--- src/rtl/m_function_main.sv ---
// M-sequence generator: a prescaler divides the board clock down to the bit rate,
// and a Fibonacci LFSR advances once per bit period to drive the serial output.
module m_function_main #(
    parameter int unsigned      DIV   = 50,
    parameter int unsigned      WIDTH = 7,
    parameter logic [WIDTH-1:0] TAPS  = 7'b1100000,
    parameter logic [WIDTH-1:0] SEED  = {{(WIDTH-1){1'b0}}, 1'b1}
) (
    input  logic CLK_50MHZ,
    input  logic RESET,
    output logic out_fun
);

    // Keep the counter at least one bit wide so DIV=1 still elaborates.
    localparam int unsigned     CntW   = (DIV > 1) ? $clog2(DIV) : 1;
    localparam logic [CntW-1:0] CntMax = CntW'(DIV - 1);
    localparam logic [WIDTH-1:0] One   = {{(WIDTH-1){1'b0}}, 1'b1};

    logic [CntW-1:0]  cnt;
    logic [WIDTH-1:0] s;
    logic             tick;
    logic             f;

    assign tick = (cnt == CntMax);
    assign f    = ^(s & TAPS);

    always_ff @(posedge CLK_50MHZ or posedge RESET) begin
        if (RESET) begin
            cnt <= '0;
            s   <= SEED;
        end else begin
            cnt <= tick ? '0 : cnt + CntW'(1);
            if (tick) begin
                // All-zero is a lock-up state for an XOR LFSR; kick it back onto the sequence.
                s <= (s == '0) ? One : {s[WIDTH-2:0], f};
            end
        end
    end

    assign out_fun = s[WIDTH-1];

endmodule

--- config.mk ---
export PLATFORM = asap7
export DESIGN_NAME = m_function_main
export DESIGN_NICKNAME = d
export VERILOG_FILES = /design/src/rtl/m_function_main.sv
export SDC_FILE = /design/constraint.sdc
export NUM_CORES = 1
export LEC_CHECK = 0
export BUFFER_PORTS_ARGS = -buffer_cell BUFx2_ASAP7_75t_R
export CAP_MARGIN = 20
export CORE_ASPECT_RATIO = 0.75
export CORE_MARGIN = 0.5
export CORE_UTILIZATION = 40
export CORNER = WC
export CTS_BUF_LIST = BUFx16f_ASAP7_75t_R
export DETAILED_ROUTE_END_ITERATION = 8
export HOLD_SLACK_MARGIN = 3.0
export PLACE_DENSITY_LB_ADDON = 0.15
export SYNTH_ARGS = -nofsm -noshare
export SYNTH_HDL_FRONTEND = slang
export SYNTH_SLANG_ARGS = --single-unit
--- constraint.sdc ---
# times in ps, capacitances in fF
create_clock -name CLK_50MHZ -period 320 [get_ports CLK_50MHZ]
set_clock_uncertainty 15 [all_clocks]
set_input_delay 16 -clock CLK_50MHZ [delete_from_list [all_inputs] [get_ports CLK_50MHZ]]
set_output_delay 16 -clock CLK_50MHZ [all_outputs]
set_load 10 [all_outputs]
### Word level (Yosys, flattened, before mapping)

Index checks and enable logic that the tools add are counted.

* word-level logic and storage cells: 8
* input bits: 2
* output and inout port bits: 1
* register bits after elaboration: 13

* add/subtract/negate cells: 1
* equality and inequality tests: 1
* reduce and logical (&&, ||, !) cells: 2
* mux-type cells: 2

Operators with widths (number)
* $logic_not A7 Y1: 1
* $mux W7: 1
* $reduce_xor A7 Y1: 1
* $add A6 B1 Y6 const B: 1
* $eq A6 B6 Y1 const B: 1
* $mux W6: 1

### Logic depth before layout (Yosys ltp)

Gate-level depths: netlist (run 1).

* depth after elaboration: 2
* depth in mapped cells: 5
* gate-level depth less buffers: 3

### Worst setup path before layout (run 1)

Ideal clock, no wire load.

* path kind: reg2reg
* start point: register cnt[0]
* end point: register cnt[5]
* arrival time: 319.7 ps
* setup time: 10.6 ps
* cell stages (with the launch flop): 6
* setup slack: -25.3 ps
* clock period less this slack: 345.3 ps
* required time: 294.4 ps
* path buffers: 2
* path through: DFFASRHQNx1 > BUFx6f > OR4x1 > OR3x1 > OA211x2 > BUFx6f

* longest elaborated chain between the ends: 2
* elaborated cells on any way between the ends: 3
* classes of those cells: add/sub: 1; eq/ne: 1; mux: 1

Ends and longest elaborated chain
* start, declared: RTL line 19 `logic [CntW-1:0] cnt;`
* start signal, assigned: RTL line 32 `cnt <= tick ? '0 : cnt + CntW'(1);`
* $add A6 B1 Y6 / $eq A6 B6 Y1 (equally long branches): RTL line 32, 24
* $mux W6 *: RTL line 32

Every way passes the cells marked *; elsewhere a longest branch is shown, timed or not.
A chain may end at the register's enable or synchronous reset.

### Worst setup path after layout (run 1)

Ends and elaborated chain as after synthesis.

==> results of run 1 <==
==> state kept, by name (all words and copies together) (netlist names) <==
name  count
cnt       6
s         7
==> worst max-delay path: stages (launching register included) <==
cell and delay, ps:
DFFASRHQNx1 120, OR4x1 75, OR3x1 46, OA211x2 54
==> power by group <==
part | switching [W] | total (W) | internal, W | leakage, nW
Clock | 0.0000159 | 0.0000670 | 0.0000510 | 21.6
Combinational | 0.00000165 | 0.00000205 | 0.000000270 | 125
Sequential | 0 | 0.0000239 | 0.0000239 | 27.4
==> kinds of logic after synthesis <==
group	Yosys count	share of synthesized area, %
AO/OA/AOI/OAI	12	14.0
XOR/XNOR	2	3.18
buffers and inverters	13	10.7
flip-flops	13	48.9
other	1	0.434
AND/OR/NAND/NOR	23	22.7
==> metrics by stage <==
step	instances	cell area [um2]	power [W]	hold WS (ps)
final	120	13.0	0.0000929	26.7
after floorplan	76	10.6	0.0000258	15.5
after detailed placement	112	11.6	0.0000261	52.9
after global placement	112	11.6	0.0000261	53.0
after global routing	120	13.0	0.0000950	34.1
after CTS	119	12.9	0.0000938	26.5
==> worst paths after layout <==
| path | to | slack, ps |
|---|---|---|
| worst min register to register | s[2]$_DFFE_PP0P_ | 73 |
| max in group asynchronous | s[0]$_DFFE_PP1P_ | 180 |
| worst min-delay path | s[1]$_DFFE_PP0P_ | 27 |
| min in group CLK_50MHZ | s[2]$_DFFE_PP0P_ | 73 |
| worst max-delay path | cnt[5]$_DFF_PP0_ | -1 |
| worst max register to register | cnt[5]$_DFF_PP0_ | -1 |
==> area by class of cell <==
| class | instances | area (um2) | area share, % |
|---|---|---|---|
| Inverter | 6 | 0.262 | 2.02 |
| Tie cell | 13 | 0.569 | 4.37 |
| Tap cell | 30 | 0.875 | 6.73 |
| Multi-Input combinational cell | 37 | 4.10 | 31.5 |
| Clock inverter | 1 | 0.0437 | 0.336 |
| Timing Repair Buffer | 17 | 1.27 | 9.75 |
| Sequential cell | 13 | 4.93 | 37.9 |
| Clock buffer | 3 | 0.962 | 7.40 |
==> what timing repair did <==
action / in CTS / in global routing
setup buffers: 2 / 1
pin swaps: 0 / 5
endpoints found under the setup margin: 8 / 9
hold endpoints to repair: 12 / 0
resized for setup: 2 / 0
hold buffers: 1 / 0
gates cloned: 0 / 0
==> placed cells by master, fill, tap and decap left out <==
cell         count
OA211x2          2
OR2x2            1
XNOR2x2          1
NAND2x1          3
AND5x1           8
OAI21x1          1
OR5x2            1
BUFx16f          3
INVx1            7
NOR2x1           1
NOR2x2           1
DFFASRHQNx1     13
AO22x1           1
TIEHIx1         13
OR3x1            4
AND2x2           3
AOI21x1          8
XOR2x2           1
OR4x1            1
BUFx2           15
BUFx3            2
==> metal layers <==
layer  wire length (um)  share of wire (%)  vias to the layer above
M1                    -                  -                      264
M2                   70                 45                      378
M3                   73                 46                       28
M4                   11                7.0                        3
M5                    1               0.64                        0
M6                    0                  0                        0
M7                    0                  0                        -
==> run_results.csv, run 1 <==
group,metric,value,unit
detailed_routing,vias,673,
run_status,violations,"setup timing",
clock_tree,clkTransAtPathRegs,12,ps
place,place_congestion,0.477,
hold_path,hold_class,"in -> async",
logic_synthesis,synth_warnings,1,
worst_setup_path,cp-start-kind,"flop",
logic_synthesis,yosys-top-cells-area,"DFFASRHQNx1 (49%), AND5x1 (9.3%), AOI21x1 (9.3%)",
logic_synthesis,synth-seq-cells,13,
detailed_routing,post_drt_via_cell_ratio,5.61,
worst_setup_path,crit_path_end_kind,"flop",
detailed_routing,drc_errors,0,
logic_synthesis,ys_async_sr_fraction,100,%
sta,period_share,100,%
floorplan,pin_count,3,
sta,worst_pin_slew,179,ps
logic_synthesis,syn_avg_cell_area,0.157,um2
sta,drv_slew,0,
worst_setup_path,timing.rr.start,"cnt[0]$_DFF_PP0_",
sta,fin_setup_tns,-1.38,ps
clock_tree,insertion_delay,48,ps
floorplan,core-area,23.2,um2
global_route,grt-ovfl-total,0,
logic_synthesis,synth_cells,64,
clock_tree,clock_path_buffers,2,
detailed_routing,ant_nets,0,
logic_synthesis,synth_ff_type,"DFFASRHQNx1",
layout,fin_util,56.1,%
run_status,status,"finished, violations left",
pwr,ir_drop,6.76,mV
worst_setup_path,crit_type,"reg -> reg",
global_route,track_usage,5.99,%
sta,setup_violations,2,
layout,nets,93,
sta,final-hold-violation-count,0,
worst_setup_path,critPathRequiredTime,344,ps
global_route,grt_pass1_vias,640,
place,port_buffers,2,
clock_tree,cts-root-buf,"BUFx16f",
logic_synthesis,synthesis.area,10.1,um2
clock_tree,h-tree-depth,1,
layout,area_growth,29.1,%
place,dp_hpwl,116,um
worst_setup_path,cp-startpoint,"cnt[0]$_DFF_PP0_",
sta,fin_crit,321,ps
logic_synthesis,yosysUniqueCellTypes,20,
global_route,grt.m4_usage,2.92,%
logic_synthesis,synth_top_cell_by_area,"DFFASRHQNx1",
worst_setup_path,worstPathMaxFanout,6,
sta,timing.fmax,3.11,GHz
pwr,power_density,7140,nW/um2
sta,slew_headroom,44.2,%
sta,layout_setup_ws,-1.29,ps
logic_synthesis,synth_top_area_share,48.9,%
global_route,globalRoutem2Util,15.4,%
clock_tree,cts_tree,"done",
clock_tree,numClockSinks,13,
floorplan,die_area,36.3,um2
job,cap_violations,0,
detailed_routing,wire_per_inst,1.31,um
global_route,m3_usage,10.3,%
detailed_routing,drtIter0Drc,13,
clock_tree,numCtsBuffers,3,
floorplan,fp-row-count,15,
layout,diodes,0,
worst_setup_path,rr_worst_depth,3,
place,dp_slack,-12.5,ps
worst_setup_path,arrival,345,ps
detailed_routing,dr.pass1.iters,2,
logic_synthesis,synth.most_common_cell,"DFFASRHQNx1",
detailed_routing,drt_wl_total,157,um
global_route,grt_max_degree,14,
layout,final_layout_size_suffix_gt1_share,33.3,%
layout,n_fill_cell,119,
global_route,top_usage_layer,"M2",
logic_synthesis,netlist_top_cells_count,"DFFASRHQNx1 (13), AND5x1 (8), AOI21x1 (8)",
floorplan,initial_core_util,43.5,%
floorplan,die_x,6.80,um
global_route,grt_pass1_wl,255,um
logic_synthesis,seq_area_frac_synth,48.9,%
floorplan,fp.dieH,5.35,um
sta,rsz0062_at_grt,"true",
pwr,power.leakage,174,nW
Power figures use the tool's default switching activity.
==> run 2: changes to the inputs <==
--- a/config.mk
+++ b/config.mk
@@ -8,7 +8,6 @@
 export BUFFER_PORTS_ARGS = -buffer_cell BUFx2_ASAP7_75t_R
 export CAP_MARGIN = 20
 export CORE_ASPECT_RATIO = 0.75
-export CORE_MARGIN = 0.5
 export CORE_UTILIZATION = 40
 export CORNER = WC
 export CTS_BUF_LIST = BUFx16f_ASAP7_75t_R
==> run 2 against run 1 <==
The run now ends clean. Core utilization rose by 0.50 points. Global-route usage fell by 1.4 points. Power rose by 0.28%. Fmax rose by 1.1%. Non-clock buffer count did not move. Count of clock-buffer cells in the layout did not move. Cell count did not move. Largest cell class unchanged.
==> run_results.csv, run 2 (synthesized netlist as in run 1, its figures left out) <==
group,metric,value,unit
layout,fin_util,56.6,%
global_route,grt_pass1_vias,604,
pwr,power_density,7100,nW/um2
floorplan,core-area,23.2,um2
place,place_congestion,0.475,
layout,register_area,4.93,um2
clock_tree,clock_path_buffers,2,
detailed_routing,drc_errors,0,
sta,drv_slew,0,
sta,worst_pin_slew,177,ps
layout,layout_common_cells,"BUFx2 (14), DFFASRHQNx1 (13), TIEHIx1 (13), AND5x1 (8), AOI21x1 (8)",
detailed_routing,wl_m4,14,um
clock_tree,insertion_delay,49,ps
sta,final-hold-violation-count,0,
clock_tree,clkTransAtPathRegs,12,ps
worst_setup_path,timing.rr.start,"cnt[0]$_DFF_PP0_",
detailed_routing,wire_per_inst,1.33,um
sta,fin_crit,318,ps
detailed_routing,routedLengthm2,70,um
clock_tree,cts-root-buf,"BUFx16f",
detailed_routing,dr.pass1.iters,2,
clock_tree,h-tree-depth,1,
pwr,clkPwrFrac,72.1,%
worst_setup_path,cp.buffers_inverters,0,
place,port_buffers,2,
global_route,grt_pass1_wl,278,um
job,cap_violations,0,
worst_setup_path,crit_type,"reg -> reg",
worst_setup_path,cpMaxStageDelayCell,"DFFASRHQNx1",
worst_setup_path,arrival,341,ps
worst_setup_path,cp-start-kind,"flop",
sta,layout_setup_ws,2.17,ps
layout,largest_register,"s",
worst_setup_path,r2r_slack,2,ps
sta,rsz0062_at_grt,"true",
global_route,track_usage,4.63,%
worst_setup_path,r2r-end,"cnt[4]$_DFF_PP0_",
sta,timing.fmax,3.15,GHz
clock_tree,cts_tree,"done",
pwr,p_int,0.0000751,W
detailed_routing,drtIter0Drc,1,
worst_setup_path,crit_family,"simple AND/OR/NAND/NOR gates",
layout,largest_reg_flops,7,
layout,n_fill_cell,107,
layout,area_growth,30.2,%
pwr,ir_drop,4.87,mV
hold_path,hold_class,"in -> async",
detailed_routing,vias,720,
floorplan,die_x,7.80,um
worst_setup_path,path_common_cell,"OR3x1",
pwr,switchingPower,0.0000179,W
sta,period_share,99.3,%
worst_setup_path,worstPathCellList,"OR3x1 -> OR3x1 -> OA211x2",
global_route,grt_max_degree,14,
detailed_routing,post_drt_via_cell_ratio,6.00,
detailed_routing,ant_nets,0,
sta,setup_violations,0,
pwr,sw_frac_of_total,19.2,%
clock_tree,numCtsBuffers,3,
pwr,pwr-share-seq,25.7,%
floorplan,fp.dieH,6.35,um
sta,holdWs,25.9,ps
place,dp_hpwl,114,um
floorplan,fp-row-count,15,
layout,biggestRegsByFlops,"s: 7 flops, cnt: 6 flops",
sta,fin_setup_tns,0,ps
worst_setup_path,rr_worst_depth,3,
worst_setup_path,worstPathMaxFanout,6,
pwr,power,0.0000932,W
detailed_routing,wl_m3,73,um
layout,multi_input_area,4.08,um2
detailed_routing,drt_wl_total,159,um
layout,diodes,0,
global_route,grt-ovfl-total,0,
floorplan,die_area,49.5,um2
worst_setup_path,critPathRequiredTime,343,ps
sta,slew_headroom,44.6,%
pwr,comb_power_share,2.2,%
pwr,power.leakage,181,nW
clock_tree,numClockSinks,13,
layout,nets,93,
run_status,status,"finished clean",
worst_setup_path,crit_path_end_kind,"flop",
place,dp_slack,1.71,ps
layout,final_layout_size_suffix_gt1_share,31.1,%
layout,final_common_cell,"BUFx2",
floorplan,pin_count,3,
floorplan,initial_core_util,43.5,%
worst_setup_path,critPathMaxStageDelay,115,ps
## run 2: changes by cell type in the layout (fill, tap and decap cells not counted)
cell,previous run,this run
AND2x2,3,2
NOR2x2,1,0
AND2x4,0,1
NOR2x1,1,2
OR5x1,0,1
OR5x2,1,0
BUFx3,2,1
BUFx6f,0,2
BUFx2,15,14
## run 2: what timing repair did
action                                 in CTS  in global routing
setup buffers                               0                  2
gates resized for setup                     0                  1
endpoints found under the hold margin      12                  0
hold buffers                                1                  0
setup endpoints to repair                   0                  3
## run 2: tightest hold or removal path: stages
cell and delay, ps:
BUFx2 23, BUFx2 26, INVx1 71
## run 2: worst max path at each step
stage	cells past startpoint	slack, ps	to	from
2_1_floorplan	5	-25	cnt[5]$_DFF_PP0_	cnt[0]$_DFF_PP0_
3_3_place_gp	3	5	cnt[4]$_DFF_PP0_	cnt[0]$_DFF_PP0_
3_5_place_dp	3	2	cnt[5]$_DFF_PP0_	cnt[4]$_DFF_PP0_
4_1_cts	3	0.6	cnt[4]$_DFF_PP0_	cnt[0]$_DFF_PP0_
5_1_grt	3	-5	cnt[4]$_DFF_PP0_	cnt[0]$_DFF_PP0_
6_report	3	2	cnt[4]$_DFF_PP0_	cnt[0]$_DFF_PP0_
## run 2: per-layer routing
layer / track usage [%] / vias up
M1: - / 264
M2: 12.5 / 407
M3: 6.96 / 46
M4: 3.02 / 3
M5: 0.779 / 0
M6: 0 / 0
M7: 0 / -
## run 2: final cells by class
class                   instances  area share, %
flip-flops and latches         13           37.6
inverters                       6           2.00
tie cells                      13           4.33
clock buffers                   3           7.33
well taps                      30           6.67
clock inverters                 1          0.333
repair buffers                 17           10.7
multi-input cells              37           31.1
## run 2: through the flow
stage | cells | cell area [um2]
after floorplan | 76 | 10.6
after global placement | 113 | 11.8
after detailed placement | 113 | 11.8
after CTS | 118 | 12.9
after global routing | 120 | 13.1
final | 120 | 13.1
## run 2: power groups by stage
stage | Combinational [W] | Sequential, W | Clock (W)
2_1_floorplan | 0.00000155 | 0.0000242 | 0
3_3_place_gp | 0.00000187 | 0.0000243 | 0
3_5_place_dp | 0.00000187 | 0.0000243 | 0
4_1_cts | 0.00000202 | 0.0000239 | 0.0000678
5_1_grt | 0.00000221 | 0.0000239 | 0.0000697
6_report | 0.00000204 | 0.0000239 | 0.0000672
==> run 3: changes to the inputs <==
--- a/config.mk
+++ b/config.mk
@@ -8,11 +8,13 @@
 export BUFFER_PORTS_ARGS = -buffer_cell BUFx2_ASAP7_75t_R
 export CAP_MARGIN = 20
 export CORE_ASPECT_RATIO = 0.75
+export CORE_MARGIN = 1.5
 export CORE_UTILIZATION = 40
 export CORNER = WC
 export CTS_BUF_LIST = BUFx16f_ASAP7_75t_R
 export DETAILED_ROUTE_END_ITERATION = 8
 export HOLD_SLACK_MARGIN = 3.0
+export MAX_ROUTING_LAYER = M5
 export PLACE_DENSITY_LB_ADDON = 0.15
 export SYNTH_ARGS = -nofsm -noshare
 export SYNTH_HDL_FRONTEND = slang
==> run 3 against run 2 <==
Clock power is 0.7% higher. Via count shrank 5.7%. Largest power group unchanged. Worst hold slack lost 0.31 ps. Count of clock-buffer cells in the layout did not move. First-iteration DRC count rose to 12 times the previous value. Global-route usage shrank 0.23 points.
==> run_results.csv, run 3 (synthesized netlist as in run 1, its figures left out) <==
group,metric,value,unit
floorplan,core-area,23.4,um2
layout,layout_common_cells,"BUFx2 (17), DFFASRHQNx1 (13), TIEHIx1 (13), AND5x1 (8), AOI21x1 (8)",
worst_setup_path,cp-start-kind,"flop",
detailed_routing,post_drt_via_cell_ratio,5.57,
floorplan,fp-row-count,15,
layout,final_common_cell,"BUFx2",
sta,fin_crit,317,ps
detailed_routing,drc_errors,0,
worst_setup_path,crit_path_end_kind,"flop",
worst_setup_path,r2r-end,"cnt[4]$_DFF_PP0_",
clock_tree,insertion_delay,49,ps
floorplan,initial_core_util,43.1,%
layout,area_growth,31.1,%
place,dp_hpwl,115,um
floorplan,die_x,8.80,um
sta,setup_violations,0,
clock_tree,clkTransAtPathRegs,13,ps
place,dpl.cell_count,114,
layout,n_fill_cell,117,
detailed_routing,vias,679,
worst_setup_path,worstPathMaxFanout,6,
clock_tree,h-tree-depth,1,
floorplan,fp.dieH,7.35,um
job,cap_violations,0,
worst_setup_path,cp.buffers_inverters,0,
layout,diodes,0,
clock_tree,numClockSinks,13,
clock_tree,clock_path_buffers,2,
clock_tree,numCtsBuffers,3,
global_route,grt-ovfl-total,0,
detailed_routing,drtIter0Drc,12,
pwr,power.leakage,183,nW
clock_tree,cts-root-buf,"BUFx16f",
worst_setup_path,path_common_cell,"OR3x1",
layout,biggestRegsByFlops,"s: 7 flops, cnt: 6 flops",
layout,largest_reg_flops,7,
place,place_congestion,0.502,
worst_setup_path,r2r_slack,3,ps
clock_tree,cts_tree,"done",
worst_setup_path,arrival,341,ps
sta,final-hold-violation-count,0,
layout,final_layout_size_suffix_gt1_share,33.7,%
sta,worst_pin_slew,177,ps
worst_setup_path,critPathMaxStageDelay,116,ps
sta,timing.fmax,3.15,GHz
run_status,status,"finished clean",
sta,rsz0062_at_grt,"true",
global_route,track_usage,4.40,%
hold_path,hold_class,"in -> async",
sta,period_share,99.2,%
detailed_routing,dr.pass1.iters,2,
floorplan,die_area,64.6,um2
layout,nets,95,
layout,largest_register,"s",
worst_setup_path,crit_type,"reg -> reg",
floorplan,pin_count,3,
global_route,grt_max_degree,14,
pwr,power,0.0000937,W
layout,fin_util,56.4,%
worst_setup_path,critPathRequiredTime,344,ps
worst_setup_path,timing.rr.start,"cnt[0]$_DFF_PP0_",
detailed_routing,drt_wl_total,157,um
place,port_buffers,2,
global_route,grt_pass1_wl,271,um
sta,slew_headroom,44.7,%
worst_setup_path,cp-endpoint,"cnt[4]$_DFF_PP0_",
worst_setup_path,worstPathCellList,"OR3x1 -> OR3x1 -> OA211x2",
global_route,grt_pass1_vias,586,
sta,holdWs,25.6,ps
layout,stdcell_count,122,
worst_setup_path,cp-startpoint,"cnt[0]$_DFF_PP0_",
pwr,power_density,7090,nW/um2
worst_setup_path,cp.depth,3,
detailed_routing,wire_per_inst,1.29,um
worst_setup_path,cpMaxStageDelayCell,"DFFASRHQNx1",
worst_setup_path,crit_family,"simple AND/OR/NAND/NOR gates",
detailed_routing,ant_nets,0,
sta,drv_slew,0,
worst_setup_path,rr_worst_depth,3,
pwr,ir_drop,7.27,mV
-- run 3: cell count changes in the layout (fill, tap and decap cells not counted) --
cell    before  now
INVx1        7    6
BUFx6f       2    1
INVx2        0    1
BUFx2       14   17
-- run 3: worst min-delay path by stage --
stage	from	endpoint	slack, ps
after floorplan	RESET	cnt[0]$_DFF_PP0_	16
after global placement	RESET	cnt[3]$_DFF_PP0_	55
after detailed placement	RESET	cnt[3]$_DFF_PP0_	56
after CTS	RESET	cnt[4]$_DFF_PP0_	29
after global routing	RESET	cnt[2]$_DFF_PP0_	33
final	RESET	cnt[5]$_DFF_PP0_	26
-- run 3: stage by stage --
stage	instance area (um2)	setup slack (ps)	setup TNS, ps
floorplan	10.6	-25.2	-47.2
global placement	11.8	3.97	0
detailed placement	11.8	3.68	0
CTS	12.9	3.09	0
global route	13.2	-3.79	-14.5
finish	13.2	2.72	0
-- run 3: tightest hold or removal path, cell delays in order --
cell and delay (ps):
BUFx2 23, BUFx2 26, INVx1 69
-- run 3: final cells by class --
| type | instances | area [um2] | area share [%] |
|---|---|---|---|
| flip-flops and latches | 13 | 4.93 | 37.3 |
| multi-input cells | 37 | 4.08 | 30.9 |
| repair buffers | 19 | 1.47 | 11.1 |
| inverters | 6 | 0.262 | 1.99 |
| clock buffers | 3 | 0.962 | 7.28 |
| clock inverters | 1 | 0.0583 | 0.442 |
| well taps | 30 | 0.875 | 6.62 |
| tie cells | 13 | 0.569 | 4.30 |
-- run 3: per-layer routing --
| layer | vias to the layer above | GRT usage (%) | routed length [um] |
|---|---|---|---|
| M5 | 0 | 0.694 | 2 |
| M7 | - | - | 0 |
| M6 | 0 | - | 0 |
| M1 | 268 | - | - |
| M3 | 34 | 5.39 | 70 |
| M2 | 374 | 8.38 | 71 |
| M4 | 3 | 2.09 | 13 |
-- run 3: timing repair --
item	4_1_cts	5_1_grt
gates resized for setup	0	1
setup buffers	0	3
setup endpoints to repair	0	6
hold endpoints to repair	3	0
hold buffers	1	0
-- run 3: power by group --
group / total (W) / switching [W] / internal, W
clock: 0.0000677 / 0.0000165 / 0.0000512
sequential: 0.0000239 / 0 / 0.0000239
combinational: 0.00000205 / 0.00000165 / 0.000000270
